--- config.mk ---
export PLATFORM = ihp-sg13g2
export DESIGN_NAME = unsigned_serial_subtractor
export DESIGN_NICKNAME = d
export VERILOG_FILES = /design/src/rtl/unsigned_serial_subtractor.sv
export SDC_FILE = /design/constraint.sdc
export NUM_CORES = 1
export LEC_CHECK = 0
export BUFFER_PORTS_ARGS = -buffer_cell sg13g2_buf_2
export CELL_PAD_IN_SITES_DETAIL_PLACEMENT = 0
export CELL_PAD_IN_SITES_GLOBAL_PLACEMENT = 1
export CORE_MARGIN = 22
export CORE_UTILIZATION = 44
export DETAILED_ROUTE_END_ITERATION = 16
export PLACE_DENSITY_LB_ADDON = 0.25
export SLEW_MARGIN = 20
export SYNTH_ARGS = -nofsm -noshare
export SYNTH_HDL_FRONTEND = slang
export SYNTH_SLANG_ARGS = --single-unit
--- constraint.sdc ---
create_clock -name i_clk -period 1.3 [get_ports i_clk]
set_input_delay 0.26 -clock i_clk [delete_from_list [all_inputs] [get_ports i_clk]]
set_output_delay 0.26 -clock i_clk [all_outputs]
set_load 0.02 [all_outputs]
--- src/rtl/unsigned_serial_subtractor.sv ---
// Serial unsigned subtractor: o_diff = i_a - i_b, CHUNK bits per clock,
// LSB chunk first, with a registered borrow chain and valid/ready on both sides.
module unsigned_serial_subtractor #(
  parameter  int AWIDTH = 16,
  parameter  int BWIDTH = 16,
  parameter  int CHUNK  = 4,
  localparam int MAXW   = (AWIDTH > BWIDTH) ? AWIDTH : BWIDTH,
  localparam int OUTWID = MAXW + 1
) (
  input  logic              i_clk,
  input  logic              i_reset,
  input  logic              i_valid,
  output logic              o_ready,
  input  logic [AWIDTH-1:0] i_a,
  input  logic [BWIDTH-1:0] i_b,
  output logic              o_valid,
  input  logic              i_ready,
  output logic [OUTWID-1:0] o_diff,
  output logic              o_borrow
);

  localparam int NCHUNK = (OUTWID + CHUNK - 1) / CHUNK;
  localparam int EXTW   = NCHUNK * CHUNK;
  localparam int LASTW  = OUTWID - (NCHUNK - 1) * CHUNK;
  localparam int CW     = (NCHUNK > 1) ? $clog2(NCHUNK) : 1;

  typedef enum logic [1:0] {
    IDLE,
    RUN,
    DONE
  } state_t;

  state_t            state;
  logic [EXTW-1:0]   a_q;
  logic [EXTW-1:0]   b_q;
  logic              borrow_q;
  logic [CW-1:0]     cnt;
  logic [CHUNK:0]    sub;
  logic              last;
  logic [OUTWID-1:0] diff_nxt;

  assign sub  = {1'b0, a_q[CHUNK-1:0]}
              - {1'b0, b_q[CHUNK-1:0]}
              - {{CHUNK{1'b0}}, borrow_q};
  assign last = (cnt == CW'(NCHUNK - 1));

  // Chunks enter at the top and shift down; the final chunk is narrowed
  // to LASTW so chunk 0 lands exactly on bit 0 after the last step.
  generate
    if (NCHUNK == 1) begin : g_one
      assign diff_nxt = sub[CHUNK-1:0];
    end else begin : g_many
      assign diff_nxt = last
        ? {sub[LASTW-1:0], o_diff[OUTWID-1:LASTW]}
        : {sub[CHUNK-1:0], o_diff[OUTWID-1:CHUNK]};
    end
  endgenerate

  always_ff @(posedge i_clk) begin
    if (i_reset) begin
      state    <= IDLE;
      o_ready  <= 1'b1;
      o_valid  <= 1'b0;
      o_diff   <= '0;
      o_borrow <= 1'b0;
      borrow_q <= 1'b0;
      cnt      <= '0;
      a_q      <= '0;
      b_q      <= '0;
    end else begin
      case (state)
        IDLE: begin
          if (i_valid) begin
            a_q      <= EXTW'(i_a);
            b_q      <= EXTW'(i_b);
            borrow_q <= 1'b0;
            cnt      <= '0;
            o_ready  <= 1'b0;
            state    <= RUN;
          end
        end
        RUN: begin
          o_diff   <= diff_nxt;
          borrow_q <= sub[CHUNK];
          a_q      <= a_q >> CHUNK;
          b_q      <= b_q >> CHUNK;
          cnt      <= cnt + CW'(1);
          if (last) begin
            o_borrow <= sub[CHUNK];
            o_valid  <= 1'b1;
            state    <= DONE;
          end
        end
        DONE: begin
          if (i_ready) begin
            o_valid <= 1'b0;
            o_ready <= 1'b1;
            state   <= IDLE;
          end
        end
        default: state <= IDLE;
      endcase
    end
  end

endmodule

--- ihp-sg13g2_excerpts/config.mk ---
# From ihp-sg13g2/config.mk (excerpt)
# The design's config.mk overrides what is set with ?=.
export DONT_USE_CELLS += \
sg13g2_lgcp_1 \
sg13g2_sighold \
sg13g2_slgcp_1 \
sg13g2_dfrbp_2
export IO_PLACER_V ?= Metal2
export IO_PLACER_H ?= Metal3
export MIN_ROUTING_LAYER    ?= Metal2
export MAX_ROUTING_LAYER    ?= Metal5
--- ihp-sg13g2_excerpts/tech.lef ---
# From ihp-sg13g2/lef/sg13g2_tech.lef (excerpt)
LAYER Metal2
  TYPE ROUTING ;
  DIRECTION VERTICAL ;
  PITCH 0.48 ;
  WIDTH 0.20 ;
END Metal2
LAYER Metal3
  TYPE ROUTING ;
  DIRECTION HORIZONTAL ;
  PITCH 0.42 ;
  WIDTH 0.20 ;
END Metal3
LAYER Metal4
  TYPE ROUTING ;
  DIRECTION VERTICAL ;
  PITCH 0.48 ;
  WIDTH 0.20 ;
END Metal4
LAYER Metal5
  TYPE ROUTING ;
  DIRECTION HORIZONTAL ;
  PITCH 0.42 ;
  WIDTH 0.20 ;
END Metal5
# From ihp-sg13g2/lef/sg13g2_stdcell.lef (excerpt)
SITE CoreSite
  CLASS CORE ;
  SIZE 0.48 BY 3.78 ;
END CoreSite
--- ihp-sg13g2_excerpts/setRC.tcl ---
# From ihp-sg13g2/setRC.tcl (excerpt)
# Resistance in kohm and capacitance in pF, per um of wire. Final timing uses extracted values instead.
set_layer_rc -layer Metal2 -resistance 2.53519E-03 -capacitance 1.69121E-04
set_layer_rc -layer Metal3 -resistance 1.54329E-03 -capacitance 1.82832E-04
set_layer_rc -layer Metal4 -resistance 6.31424E-04 -capacitance 1.66454E-04
set_layer_rc -layer Metal5 -resistance 6.84051E-04 -capacitance 8.57431E-05
set_wire_rc -signal -resistance 2.07259E-03 -capacitance 1.73072E-04
set_wire_rc -clock -resistance 2.48603E-03 -capacitance 1.44812E-04
--- ihp-sg13g2_excerpts/cells.lib ---
/* Excerpt of the cell library that the flow read, with its values unchanged. It holds, for a
   selection of cell families, the type with the most instances after synthesis of the first run. It
   also covers part of the worst setup path after synthesis of the first run. Some of that path's
   arcs have their delay table, with only the index points near the path's slews and loads. Other
   cells, attributes and tables are omitted. */
/* ihp-sg13g2/lib/sg13g2_stdcell_typ_1p20V_25C.lib */
library (sg13g2_stdcell_typ_1p20V_25C) {
  delay_model : table_lookup;
  capacitive_load_unit (1,pf);
  leakage_power_unit : "1pW";
  time_unit : "1ns";
  voltage_unit : "1V";
  nom_temperature : 25;
  nom_voltage : 1.2;
  operating_conditions (sg13g2_stdcell_typ_1p20V_25C) {
    process : 1;
    temperature : 25;
    voltage : 1.2;
  }
  lu_table_template (TIMING_DELAY_7x7ds1) {
    variable_1 : input_net_transition;
    variable_2 : total_output_net_capacitance;
  }
  cell (sg13g2_a21oi_1) {
    area : 9.072;
    cell_leakage_power : 114.477;
    pin (Y) {
      direction : "output";
      function : "!((A1*A2)+B1)";
      max_capacitance : 0.3;
    }
    pin (A1) {
      direction : "input";
      capacitance : 0.00301392;
    }
    pin (A2) {
      direction : "input";
      capacitance : 0.00304949;
    }
    pin (B1) {
      direction : "input";
      capacitance : 0.00287829;
    }
  }
  cell (sg13g2_dfrbpq_1) {
    area : 48.9888;
    cell_leakage_power : 510.516;
    pin (Q) {
      direction : "output";
      function : "IQ";
      max_capacitance : 0.3;
      timing () {
        related_pin : "CLK";
        timing_sense : non_unate;
        timing_type : rising_edge;
        cell_rise (TIMING_DELAY_7x7ds1) {
          index_1 ("0.0186, 0.0966");
          index_2 ("0.001, 0.0234");
          values ( \
            "0.156312, 0.221556", \
            "0.193883, 0.259702" \
          );
        }
      }
    }
    pin (CLK) {
      direction : "input";
      capacitance : 0.00276968;
    }
    pin (D) {
      direction : "input";
      capacitance : 0.00141962;
    }
    pin (RESET_B) {
      direction : "input";
      capacitance : 0.00508666;
    }
    ff (IQ,IQN) {
      clear : "RESET_B'";
      clocked_on : "CLK";
      next_state : "D";
    }
  }
  cell (sg13g2_mux2_1) {
    area : 18.144;
    cell_leakage_power : 246.339;
    pin (X) {
      direction : "output";
      function : "(!S*A0)+(S*A1)";
      max_capacitance : 0.3;
    }
    pin (A0) {
      direction : "input";
      capacitance : 0.00278055;
    }
    pin (A1) {
      direction : "input";
      capacitance : 0.00288461;
    }
    pin (S) {
      direction : "input";
      capacitance : 0.00505031;
    }
  }
  cell (sg13g2_nand2_1) {
    area : 7.2576;
    cell_leakage_power : 81.2456;
    pin (Y) {
      direction : "output";
      function : "!(A*B)";
      max_capacitance : 0.3;
    }
    pin (A) {
      direction : "input";
      capacitance : 0.00288593;
    }
    pin (B) {
      direction : "input";
      capacitance : 0.00297812;
    }
  }
  cell (sg13g2_nand2b_1) {
    area : 9.072;
    pin (Y) {
      direction : "output";
      function : "!(!A_N*B)";
      max_capacitance : 0.3;
      timing () {
        related_pin : "A_N";
        timing_sense : positive_unate;
        timing_type : combinational;
        cell_rise (TIMING_DELAY_7x7ds1) {
          index_1 ("0.0186, 0.0966");
          index_2 ("0.001, 0.0234, 0.039");
          values ( \
            "0.0520899, 0.117563, 0.161084", \
            "0.0854411, 0.151485, 0.195193" \
          );
        }
      }
    }
    pin (A_N) {
      direction : "input";
      capacitance : 0.00224218;
    }
    pin (B) {
      direction : "input";
      capacitance : 0.00302537;
    }
  }
  cell (sg13g2_nand4_1) {
    area : 10.8864;
    pin (Y) {
      direction : "output";
      function : "!(A*B*C*D)";
      max_capacitance : 0.3;
      timing () {
        related_pin : "C";
        timing_sense : negative_unate;
        timing_type : combinational;
        cell_rise (TIMING_DELAY_7x7ds1) {
          index_1 ("0.174, 0.3294, 0.6408");
          index_2 ("0.001, 0.0234");
          values ( \
            "0.0828102, 0.177369", \
            "0.107008, 0.234149", \
            "0.137936, 0.317324" \
          );
        }
        cell_fall (TIMING_DELAY_7x7ds1) {
          index_1 ("0.0186, 0.0966, 0.174");
          index_2 ("0.001, 0.0234");
          values ( \
            "0.0791897, 0.257114", \
            "0.10484, 0.287102", \
            "0.122763, 0.31317" \
          );
        }
      }
      timing () {
        related_pin : "D";
        timing_sense : negative_unate;
        timing_type : combinational;
        cell_fall (TIMING_DELAY_7x7ds1) {
          index_1 ("0.0186, 0.0966");
          index_2 ("0.001, 0.0234, 0.039");
          values ( \
            "0.0829563, 0.26089, 0.383439", \
            "0.108794, 0.289985, 0.412895" \
          );
        }
      }
    }
    pin (A) {
      direction : "input";
      capacitance : 0.00287103;
    }
    pin (B) {
      direction : "input";
      capacitance : 0.00301034;
    }
    pin (C) {
      direction : "input";
      capacitance : 0.00302907;
    }
    pin (D) {
      direction : "input";
      capacitance : 0.00299934;
    }
  }
  cell (sg13g2_nor2_1) {
    area : 7.2576;
    cell_leakage_power : 82.9235;
    pin (Y) {
      direction : "output";
      function : "!(A+B)";
      max_capacitance : 0.3;
    }
    pin (A) {
      direction : "input";
      capacitance : 0.00304068;
    }
    pin (B) {
      direction : "input";
      capacitance : 0.00291906;
    }
  }
  cell (sg13g2_o21ai_1) {
    area : 9.072;
    pin (Y) {
      direction : "output";
      function : "!((A1+A2)*B1)";
      max_capacitance : 0.3;
      timing () {
        related_pin : "A2";
        timing_sense : negative_unate;
        timing_type : combinational;
        cell_rise (TIMING_DELAY_7x7ds1) {
          index_1 ("0.0966, 0.174");
          index_2 ("0.001, 0.0234");
          values ( \
            "0.0878974, 0.251992", \
            "0.108542, 0.286795" \
          );
        }
      }
    }
    pin (A1) {
      direction : "input";
      capacitance : 0.00337155;
    }
    pin (A2) {
      direction : "input";
      capacitance : 0.0033406;
    }
    pin (B1) {
      direction : "input";
      capacitance : 0.00320963;
    }
  }
}
# After elaboration in Yosys (flattened, before gate mapping)
# Index checks and enable logic that the tools add are counted.
# W data, S select, Z words.
[totals]
output_inout_bits = 20
regBits = 66
inputBits = 36
wordCells = 45
[op_classes]
n_mux = 18
n_eq_ne = 6
add_sub_neg = 3
reduce_logical = 9
[op_table]
columns = ["cell", "n"]
rows = [
  ["$pmux W20 S2", 2],
  ["$mux W20", 2],
  ["$mux W17", 1],
  ["$reduce_and A3 Y1", 3],
  ["$mux W2", 3],
  ["$ne A2 B2 Y1 const B", 3],
  ["$pmux W1 S2", 3],
  ["$pmux W2 S3", 1],
  ["$pmux W3 S2", 1],
  ["$reduce_bool A2 Y1", 3],
  ["$sub A4 B4 Y5", 1],
  ["$sub A5 B1 Y5", 1],
  ["$mux W1", 4],
  ["$reduce_and A2 Y1", 2],
  ["$add A3 B1 Y3 const B", 1],
  ["$eq A3 B3 Y1 const B", 1],
  ["$mux W3", 1],
  ["$eq A2 B1 Y1 const B", 1],
  ["$eq A2 B2 Y1 const B", 1],
  ["$logic_not A2 Y1", 1],
]

# Depth between registers and ports, before layout
# Gate-level depths: netlist of the first run.
[depth]
word_depth = 3
depth_mapped = 8
mapped_depth_nobuf = 5

# Worst setup path after synthesis of the first run
# OpenSTA, ideal clock, no wires.
[synth_timing]
path_kind = "reg2reg"
from = "register borrow_q"
to = "register borrow_q"
setup_time_ps = 130
slack_ps = 357
t_arrival_ps = 812
path_stages_with_launch = 6
n_path_buf = 0
period_less_slack_ps = 943
required_ps = 1170
cell_sequence = "dfrbpq_1 > nand2b_1 > nand4_1 > nand4_1 > nand4_1 > o21ai_1"
[synth_between]
elab_chain_len = 2
[synth_lines]
columns = ["item", "line", "source"]
rows = [
  ["from (decl)", "36", "logic borrow_q;"],
  ["from (signal assigned)", "84", "borrow_q <= sub[CHUNK];"],
  ["$sub A5 B1 Y5", "44", "- {{CHUNK{1'b0}}, borrow_q};"],
  ["$pmux W1 S2", "71", "case (state)"],
]
# No other way between the ends.
# A chain may end at the register's enable or synchronous reset.

# Final worst setup path of the first run
[layout_timing]
from = "register b_q[0]"
to = "register borrow_q"
[layout_between]
elab_chain_len = 3
[layout_lines]
columns = ["item", "line", "source"]
rows = [
  ["from (decl)", "35", "logic [EXTW-1:0] b_q;"],
  ["from (signal assigned)", "75", "b_q <= EXTW'(i_b);"],
  ["from (signal assigned)", "86", "b_q <= b_q >> CHUNK;"],
  ["$sub A4 B4 Y5", "43", "- {1'b0, b_q[CHUNK-1:0]}"],
  ["$sub A5 B1 Y5", "44", ""],
  ["$pmux W1 S2", "71", ""],
]
# No other way between the ends.

# Cells and area after synthesis of the first run, for the excerpt's cell types
[synth_cells_by_type]
columns = ["cell", "n", "total_area_um2"]
rows = [
  ["nor2_1", 75, 544.3],
  ["a21oi_1", 61, 553.4],
  ["dfrbpq_1", 58, 2841.4],
  ["nand2_1", 56, 406.4],
  ["mux2_1", 13, 235.9],
  ["o21ai_1", 10, 90.7],
  ["nand4_1", 5, 54.4],
  ["nand2b_1", 5, 45.4],
  ["other types (17)", 92, 917.7],
  ["total", 375, 5689.5],
]

# Cell delays on the worst setup path before layout of the first run
# OpenSTA, ideal clock, no wires.
[synth_path_start]
path_kind = "reg2reg"
launch_clk_at_ns = 0.0000
[synth_path_arcs]
columns = ["cell", "pins", "edge_in_out", "input_slew_ns", "fanout", "output_load_pF", "cell_delay_ns", "t_out_ns"]
rows = [
  ["dfrbpq_1", "CLK -> Q", "rise -> rise", 0.0000, 6, 0.0194, 0.2008, 0.2008],
  ["nand2b_1", "A_N -> Y", "rise -> rise", 0.0877, 1, 0.0031, 0.0879, 0.2886],
  ["nand4_1", "D -> Y", "rise -> fall", 0.0374, 5, 0.0145, 0.1970, 0.4856],
  ["nand4_1", "C -> Y", "fall -> rise", 0.1924, 1, 0.0031, 0.0951, 0.5807],
  ["nand4_1", "C -> Y", "rise -> fall", 0.0680, 2, 0.0062, 0.1373, 0.7180],
  ["o21ai_1", "A2 -> Y", "fall -> rise", 0.1090, 1, 0.0014, 0.0943, 0.8122],
]
[synth_path_end]
t_arrival_ns = 0.8122
required_ns = 1.1696
slack_ns = 0.3574

==> results of run 1 <==
## worst min-delay path, delay by kind of cell
kind / cells / cell delay, ns
compound gates: 1 / 0.06
buf+inv: 1 / 0.06
simple gates: 1 / 0.04
## registers in the layout (all words and copies together) (netlist names)
| register | count |
|---|---|
| cnt | 3 |
| borrow_q | 1 |
| o_ready | 1 |
| o_diff | 17 |
| o_borrow | 1 |
| o_valid | 1 |
| b_q | 16 |
| state | 2 |
| a_q | 16 |
## cell families after synthesis
| kind of cell | count (synthesis) |
|---|---|
| AND/OR/NAND/NOR | 174 |
| AO/OA/AOI/OAI | 89 |
| flip-flops | 58 |
| buffers and inverters | 34 |
| multiplexers | 13 |
| XOR/XNOR | 6 |
| other | 1 |
## layer usage
metal	part of all wire, %	global-route usage, %	vias up
Metal5	0	0	-
Metal4	0.91	0	0
Metal3	42	9.76	23
Metal2	57	16.1	1162
Metal1	-	-	1549
## worst paths after layout
path | from | endpoint | slack [ns] | cells past startpoint
min reg2reg | b_q[4]$_SDFFE_PP0P_ | b_q[4]$_SDFFE_PP0P_ | 0.31 | 2
max reg2reg | b_q[0]$_SDFFE_PP0P_ | borrow_q$_SDFFE_PP0P_ | 0.11 | 5
max | b_q[0]$_SDFFE_PP0P_ | borrow_q$_SDFFE_PP0P_ | 0.11 | 5
min | i_b[12] | b_q[12]$_SDFFE_PP0P_ | 0.11 | 3
## per-stage QoR
stage                     total power, W  instance area (um2)
final                            0.00451                 7120
after global routing             0.00470                 7120
after CTS                        0.00454                 7120
after detailed placement         0.00307                 6700
after global placement           0.00307                 6700
after floorplan                  0.00292                 6100
## power groups by stage
stage	clock network, W	registers (W)	logic [W]
final	0.00146	0.00261	0.000446
after global routing	0.00158	0.00262	0.000505
after CTS	0.00149	0.00261	0.000447
after detailed placement	0	0.00263	0.000444
after global placement	0	0.00263	0.000437
after floorplan	0	0.00264	0.000280
## cell usage in the layout, fill, tap and decap left out, types with 10 or more instances in the layout
cell type  synthesis  routed
nor3_1            17      17
buf_8              0      16
a22oi_1           11      11
inv_1              7      13
a21oi_1           61      61
dfrbpq_1          58      58
nor2_1            75      75
buf_1             11      35
nand2_1           56      56
buf_2             10      61
o21ai_1           10      10
mux2_1            13      13
tiehi              1      58
## cell type report
cell class / instances / area share, %
clock inverter: 6 / 0.459
timing repair buffer: 99 / 11.9
clock buffer: 17 / 5.50
sequential: 58 / 39.9
tie: 58 / 5.91
inverter: 7 / 0.535
multi-input combinational: 282 / 35.7
==> results_dict.tcl, run 1 <==
set metrics [dict create \
    status "complete, but fails checks" \
    violations "max-fanout violations" \
    yosys-top-cells-count "75 x nor2_1, 61 x a21oi_1, 58 x dfrbpq_1, 56 x nand2_1, 17 x nor3_1" \
    die_w_um 158 \
    ys_types 25 \
    grt_pass1_vias 2878 \
    clk_pin_slew_ns 0.03 \
    ios 56 \
    crit_chain "nand2b_2 -> nand4_1 -> nand4_1 -> nand4_1 -> o21ai_1" \
    dpl.cell_count 504 \
    fin_ws_ns 0.106 \
    syn_inst 375 \
    cts.path.max_buffers 2 \
    synth-seq-cells 58 \
    worstPathArrival_ns 1.39 \
    min-delay-path-class "primary input to flop" \
    p_sw_w 0.000830 \
    synth.largest_area_cell "dfrbpq_1" \
    fillerInstances 745 \
    path_class "flop to flop" \
    cts_buffers 17 \
    synthXorXnorAreaFrac_pct 1.53 \
    core_area_um2 12400 \
    dr.pass1.iters 4 \
    post-route-util_pct 57.3 \
    wl_per_cell_um 20.6 \
    area.growth.synth_to_final_pct 25.2 \
    antenna_found_initial 0 \
    cts_setup_buffers 0 \
    internal-power_w 0.00368 \
    grt_max_degree 17 \
    p_seq_share_pct 57.8 \
    grt_pass1_wl_mm 17.3 \
    viasPerCell 5.19 \
    synth_ff_type "dfrbpq_1" \
    crit_family "simple AND/OR/NAND/NOR gates" \
    cts.repair.resized 0 \
    crit_required_ns 1.50 \
    stdcell_count 527 \
    power_frac_comb_pct 9.9 \
    clk_latency_ns 0.34 \
    multi_input_area_um2 2550 \
    ys_seq_area_share_pct 49.9 \
    ir_drop_mv 6.37 \
    fmax_mhz 838 \
    n_tap_cell 0 \
    wl_metal4_um 99 \
    die_h_um 158 \
    drtIter0Drc 138 \
    metal2_length_mm 6.16 \
    grt.overflow.total 0 \
    synth.yosys.warnings 1 \
    synth.most_common_cell "nor2_1" \
    fin_tns_setup_ns 0 \
    finalCritPeriodShare_pct 91.8 \
    path_buf_inv 0 \
    setup_violations 0 \
    grtUsageTotal_pct 6.28 \
    synth-simple-area-share_pct 24.0 \
    synth_compound_area_share_pct 15.1 \
    cts-htree-levels 4 \
    synthTopCellsByArea "dfrbpq_1 50%, a21oi_1 9.7%, nor2_1 9.6%" \
    path_max_fanout 5 \
    avgSynthCellArea_um2 15.2 \
    start_util_pct 45.8 \
    cap_violations 0 \
    cts.sinks 58 \
    drc 0 \
    regArea_um2 2840 \
    cpMostUsedCell "nand4_1" \
    slew_violations 0 \
    fin_worst_skew_ns 0.00820 \
    synth_comb_area_leader "simple AND/OR/NAND/NOR gates" \
    ant_nets 0 \
    p_clk_share_pct 32.3 \
    root_buffer "buf_4" \
    hold_viol 0 \
    fin_crit_ns 1.19 \
    drt-total-wl_mm 10.8 \
    globalplace.congestion 0.498 \
    powerDensity_nw_per_um2 633 \
    syn_area_um2 5690 \
    die_area_um2 24900 \
    leakagePower_nw 357 \
    synth.top_cell.area_share_pct 49.9 \
    cpPeakStageDelay_ns 0.24 \
    post-place-ws_ns 0.141 \
    final_nets 559 \
    rsz0062_at_grt "false" \
    max_slew_margin_pct 90.1 \
    fin_hold_ws_ns 0.114 \
    place_hpwl_mm 8.48 \
    layout-drive-gt1-share_pct 15.9 \
    wl_metal3_mm 4.57 \
    antenna_cells 0 \
    tightest_slew_ns 0.249 \
    crit_slowest_cell "nand4_1" \
    drv_fanout 1 \
    num_rows 29 \
    cp-end-kind "flop" \
    vias 2734 \
    port_buffers 55 \
    cts_hold_buf 0 \
    synthMuxAreaShare_pct 4.15 \
    cts_tree "built" \
    p_sw_share_pct 18.4 \
    cp-start-kind "flop" \
]
Power figures use the tool's default switching activity.
==> run 2: changes to the inputs <==
- BUFFER_PORTS_ARGS: -buffer_cell sg13g2_buf_2 -> not set
- CORE_UTILIZATION: 44 -> 49
- DONT_BUFFER_PORTS: not set -> 1
==> run 2 against run 1 <==
  * The flow finishes with violations (negative hold slack, max-fanout violations)
  * Wire length shrank 1.1%
  * Critical path type unchanged
  * Sequential power is essentially flat
  * Worst hold slack got worse by 0.12 ns
  * Combinational power shrank 23%
  * Die area is 7.4% lower
  * Register-to-register slack gained 0.04 ns
  * Power is 1.6% lower
  * Design area is 7.4% lower
  * Critical path depth grew 1
  * Clock power hardly changed
  * Clock skew decreased by 0.0040 ns
  * Flip-flop and latch count unchanged
==> results_dict.tcl, run 2 (synthesis gave the netlist of run 1 again) <==
set metrics [dict create \
    final_cell_mix "75 x nor2_1, 61 x a21oi_1, 58 x dfrbpq_1, 58 x tiehi, 56 x nand2_1" \
    largest_reg_flops 17 \
    dr.pass1.iters 4 \
    drv_fanout 2 \
    globalplace.congestion 0.497 \
    die_area_um2 23000 \
    slew_violations 0 \
    root_buffer "buf_4" \
    p_seq_share_pct 59.5 \
    ant_nets 0 \
    fin_worst_skew_ns 0.00420 \
    antenna_found_initial 0 \
    max_slew_margin_pct 87.8 \
    die_w_um 152 \
    path_class "flop to flop" \
    clk_latency_ns 0.33 \
    hold_viol 2 \
    vias 2563 \
    finalCritPeriodShare_pct 88.9 \
    fin_crit_ns 1.16 \
    p_sw_w 0.000807 \
    drt-total-wl_mm 10.7 \
    core_area_um2 11400 \
    grtUsageTotal_pct 6.54 \
    crit_required_ns 1.49 \
    n_tap_cell 0 \
    cts_buffers 17 \
    fmax_mhz 866 \
    drtIter0Drc 112 \
    cts_setup_buffers 0 \
    cts-htree-levels 4 \
    status "complete, but fails checks" \
    place_hpwl_mm 8.03 \
    grt_pass1_vias 2647 \
    internal-power_w 0.00363 \
    crit_chain "nor2b_2 -> nand2_1 -> buf_1 -> mux2_1 -> nor2_1 -> nor3_1" \
    layout-drive-gt1-share_pct 5.82 \
    min_from "i_reset" \
    cp-start-kind "flop" \
    start_util_pct 50.0 \
    p_sw_share_pct 18.2 \
    layout_commonest_cell "nor2_1" \
    powerDensity_nw_per_um2 673 \
    ios 56 \
    ir_drop_mv 9.73 \
    fin_hold_ws_ns -0.00243 \
    area.growth.synth_to_final_pct 15.9 \
    wl_per_cell_um 23.1 \
    antenna_cells 0 \
    num_rows 28 \
    grt_pass1_wl_mm 17.2 \
    setup_violations 0 \
    placed_area_um2 6110 \
    viasPerCell 5.52 \
    cpPeakStageDelay_ns 0.22 \
    worstPathArrival_ns 1.34 \
    fin_tns_setup_ns 0 \
    grt_max_degree 53 \
    min_path_cells 1 \
    path_max_fanout 8 \
    leakagePower_nw 317 \
    tightest_slew_ns 0.306 \
    cts.path.max_buffers 2 \
    rr_worst_depth 6 \
    power_frac_comb_pct 7.8 \
    r2r-end "o_diff[5]$_SDFFE_PP0P_" \
    hold_path_end "o_valid$_SDFFE_PP0P_" \
    final_nets 496 \
    rsz0062_at_grt "false" \
    top_layer "Metal4" \
    reg2reg_slack_ns 0.14 \
    clk_pin_slew_ns 0.03 \
    min-delay-path-class "primary input to flop" \
    fillerInstances 680 \
    top_register "o_diff" \
    drc 0 \
    wl_metal4_um 252 \
    cap_violations 0 \
    crit_slowest_cell "buf_1" \
    cts_tree "built" \
    cp-end-kind "flop" \
    post-route-cell-area_um2 6600 \
    rr_startpoint "cnt[2]$_SDFFE_PP0P_" \
    die_h_um 152 \
    p_clk_share_pct 32.8 \
    violations "negative hold slack, max-fanout violations" \
    metal2_length_mm 6.05 \
    top_regs "o_diff (17), a_q (16), b_q (16)" \
    port_buffers 0 \
    grt.overflow.total 0 \
    cts.sinks 58 \
    wl_metal3_mm 4.41 \
]
[run 2: changes by cell type in the layout (fill, tap and decap cells not counted)]
cell	change
buf_1	-10
buf_2	-55
buf_4	-3
buf_8	+1
dlygate4sd3_1	+4
[run 2: how the worst max path moves through the flow]
stage / start / to / slack (ns) / cells after the start
global route: cnt[2]$_SDFFE_PP0P_ / o_diff[5]$_SDFFE_PP0P_ / 0.05 / 6
global placement: cnt[2]$_SDFFE_PP0P_ / o_diff[2]$_SDFFE_PP0P_ / 0.18 / 6
finish: cnt[2]$_SDFFE_PP0P_ / o_diff[5]$_SDFFE_PP0P_ / 0.14 / 6
floorplan: borrow_q$_SDFFE_PP0P_ / borrow_q$_SDFFE_PP0P_ / 0.36 / 5
detailed placement: cnt[2]$_SDFFE_PP0P_ / o_diff[5]$_SDFFE_PP0P_ / 0.14 / 6
CTS: cnt[2]$_SDFFE_PP0P_ / o_diff[5]$_SDFFE_PP0P_ / 0.12 / 6
[run 2: worst max-delay path: cells and delay by family, from the launching register on]
family,cells,cell delay (ns)
DFF,1,0.21
buffers and inverters,1,0.22
muxes,1,0.18
and+or+nand+nor,4,0.41
[run 2: repair_timing]
action	in CTS	in global routing
endpoints found under the hold margin	1	14
hold buffers	1	3
resized for setup	0	0
[run 2: per-layer routing]
layer,up-vias,global-route usage [%]
Metal1,1424,-
Metal2,1101,17.4
Metal3,38,9.70
Metal4,0,0
Metal5,-,0
[run 2: layout make-up]
class / instances / area (um2) / share of cell area [%]
clock buffers: 17 / 392 / 5.94
flip-flops and latches: 58 / 2840 / 43.1
clock inverters: 6 / 32.7 / 0.495
repair buffers: 36 / 325 / 4.92
tie cells: 58 / 421 / 6.38
inverters: 7 / 38.1 / 0.578
multi-input cells: 282 / 2550 / 38.6
[run 2: stage by stage]
step / hold WS [ns] / instances / utilization, % / power (W) / setup WS, ns
detailed placement: 0.298 / 437 / 53.7 / 0.00299 / 0.137
finish: -0.00243 / 464 / 58.0 / 0.00444 / 0.145
global route: 0.00545 / 464 / 58.0 / 0.00462 / 0.0528
global placement: 0.295 / 437 / 53.7 / 0.00299 / 0.183
CTS: 0.00408 / 461 / 57.5 / 0.00447 / 0.125
floorplan: 0.284 / 432 / - / 0.00292 / 0.357
[run 2: power groups by stage]
stage / clock network, W / logic, W / registers [W]
detailed placement: 0 / 0.000329 / 0.00267
global placement: 0 / 0.000323 / 0.00266
CTS: 0.00149 / 0.000332 / 0.00264
finish: 0.00146 / 0.000344 / 0.00264
global route: 0.00158 / 0.000392 / 0.00265
floorplan: 0 / 0.000280 / 0.00264
==> run 3: changes to the inputs <==
- clock period: 1.3 -> 1.14 ns (I/O delays scaled with it)
==> run 3 against run 2 <==
  * The run still ends with negative hold slack, max-fanout violations unresolved
  * Non-clock buffer count is 5 higher
  * Worst hold slack worse by 0.039 ns
  * Sequential share of layout area is 0.50 points lower
  * Flip-flop and latch count stayed put
  * Core utilization is 0.75 points higher
  * Critical path depth stayed put
  * Combinational power is 19% higher
  * Global-route usage stayed put
  * Cell count is 1.1% higher
  * Via count is 0.23% higher
  * Clock-buffer cell count stayed put
==> results_dict.tcl, run 3 (synthesis gave the netlist of run 1 again) <==
set metrics [dict create \
    status "complete, but fails checks" \
    violations "negative hold slack, max-fanout violations" \
    fmax_mhz 955 \
    grtUsageTotal_pct 6.54 \
    ant_nets 0 \
    crit_family "simple AND/OR/NAND/NOR gates" \
    leakagePower_nw 323 \
    cpPeakStageDelay_ns 0.20 \
    cpMostUsedCell "nand4_1" \
    worstPathArrival_ns 1.24 \
    path_class "flop to flop" \
    cp-start-kind "flop" \
    core_area_um2 11400 \
    antenna_found_initial 0 \
    cts_tree "built" \
    start_util_pct 50.0 \
    p_sw_w 0.000926 \
    drc 0 \
    finalCritPeriodShare_pct 91.8 \
    slew_violations 0 \
    max_slew_margin_pct 91.3 \
    num_rows 28 \
    powerDensity_nw_per_um2 761 \
    layout-drive-gt1-share_pct 8.32 \
    top_regs "o_diff (17), a_q (16), b_q (16)" \
    cap_violations 0 \
    hold_viol 51 \
    drtIter0Drc 121 \
    viasPerCell 5.48 \
    cts_buffers 17 \
    die_w_um 152 \
    post-place-ws_ns 0.0600 \
    globalplace.congestion 0.495 \
    root_buffer "buf_4" \
    clk_latency_ns 0.33 \
    area.growth.synth_to_final_pct 17.4 \
    port_buffers 0 \
    drv_fanout 1 \
    crit_chain "nand2b_2 -> nand4_1 -> buf_2 -> nand3_1 -> nand4_1 -> o21ai_1" \
    grt_pass1_vias 2642 \
    vias 2569 \
    path_max_fanout 4 \
    crit_slowest_cell "dfrbpq_2" \
    ir_drop_mv 7.31 \
    p_seq_share_pct 59.2 \
    drt-total-wl_mm 10.4 \
    grt.overflow.total 0 \
    clk_pin_slew_ns 0.03 \
    crit_required_ns 1.33 \
    antenna_cells 0 \
    place_hpwl_mm 8.07 \
    wl_per_cell_um 22.2 \
    power.total_w 0.00509 \
    fin_ws_ns 0.0931 \
    cts.path.max_buffers 2 \
    min-delay-path-class "primary input to flop" \
    cts-htree-levels 4 \
    cts.sinks 58 \
    top_register "o_diff" \
    n_tap_cell 0 \
    ios 56 \
    tightest_slew_ns 0.219 \
    die_area_um2 23000 \
    power_frac_comb_pct 8.0 \
    fin_crit_ns 1.05 \
    grt_pass1_wl_mm 17.0 \
    fin_hold_ws_ns -0.0411 \
    path_buf_inv 1 \
    p_sw_share_pct 18.2 \
    fin_tns_setup_ns 0 \
    p_clk_share_pct 32.8 \
    grt_max_degree 53 \
    setup_violations 0 \
    dr.pass1.iters 4 \
    layout_commonest_cell "nor2_1" \
    internal-power_w 0.00416 \
    rsz0062_at_grt "false" \
    fin_worst_skew_ns 0.00549 \
    largest_reg_flops 17 \
    die_h_um 152 \
    final_nets 501 \
    final_cell_mix "75 x nor2_1, 61 x a21oi_1, 58 x tiehi" \
    cp-end-kind "flop" \
]
run 3: cell count changes in the layout (fill, tap and decap cells not counted), sizes merged:
cell,change
buf,+9
dlygate4sd3,-4
run 3: power by group through the flow:
stage               registers [W]  clock network [W]  logic [W]
floorplan                 0.00301                  0   0.000319
global placement          0.00303                  0   0.000394
detailed placement        0.00304                  0   0.000399
CTS                       0.00301            0.00171   0.000400
global route              0.00302            0.00181   0.000466
finish                    0.00301            0.00167   0.000408
run 3: what timing repair did:
item,in CTS,in global routing
hold endpoints to repair,51,32
setup buffers,0,1
setup endpoints to repair,0,9
gates resized for setup,0,7
run 3: cell type report:
| type | count | area [um2] |
|---|---|---|
| Clock buffer | 17 | 392 |
| Clock inverter | 6 | 32.7 |
| Fill cell | 633 | 4700 |
| Inverter | 7 | 38.1 |
| Multi-Input combinational cell | 282 | 2550 |
| Sequential cell | 58 | 2840 |
| Tie cell | 58 | 421 |
| Timing Repair Buffer | 41 | 399 |
run 3: final timing paths:
kind,start,endpoint,slack [ns],cells after the start
max,b_q[1]$_SDFFE_PP0P_,o_diff[16]$_SDFFE_PP0P_,0.09,6
min,i_reset,a_q[14]$_SDFFE_PP0P_,-0.04,1
max reg2reg,b_q[1]$_SDFFE_PP0P_,o_diff[16]$_SDFFE_PP0P_,0.09,6
min reg2reg,b_q[4]$_SDFFE_PP0P_,b_q[4]$_SDFFE_PP0P_,0.30,2
run 3: routing by layer:
| metal | wire length, um | track usage, % | vias to the layer above |
|---|---|---|---|
| Metal3 | 4290 | 9.41 | 32 |
| Metal5 | 0 | 0 | - |
| Metal4 | 186 | 0.139 | 0 |
| Metal1 | - | - | 1436 |
| Metal2 | 5920 | 17.7 | 1101 |
run 3: worst register-to-register path, delay by kind of cell (launching register included):
kind | cells | stage delay (ns)
flops | 1 | 0.20
simple gates | 4 | 0.46
compound gates | 1 | 0.12
buf+inv | 1 | 0.14
run 3: metrics by stage:
stage          std cells  area [um2]  util [%]  hold WS [ns]
4_1_cts              468        6650      58.5       -0.0308
6_report             469        6680      58.7       -0.0411
2_1_floorplan        432        6100         -         0.284
3_5_place_dp         445        6230      54.7         0.296
3_3_place_gp         445        6230      54.7         0.295
5_1_grt              469        6680      58.7       -0.0634
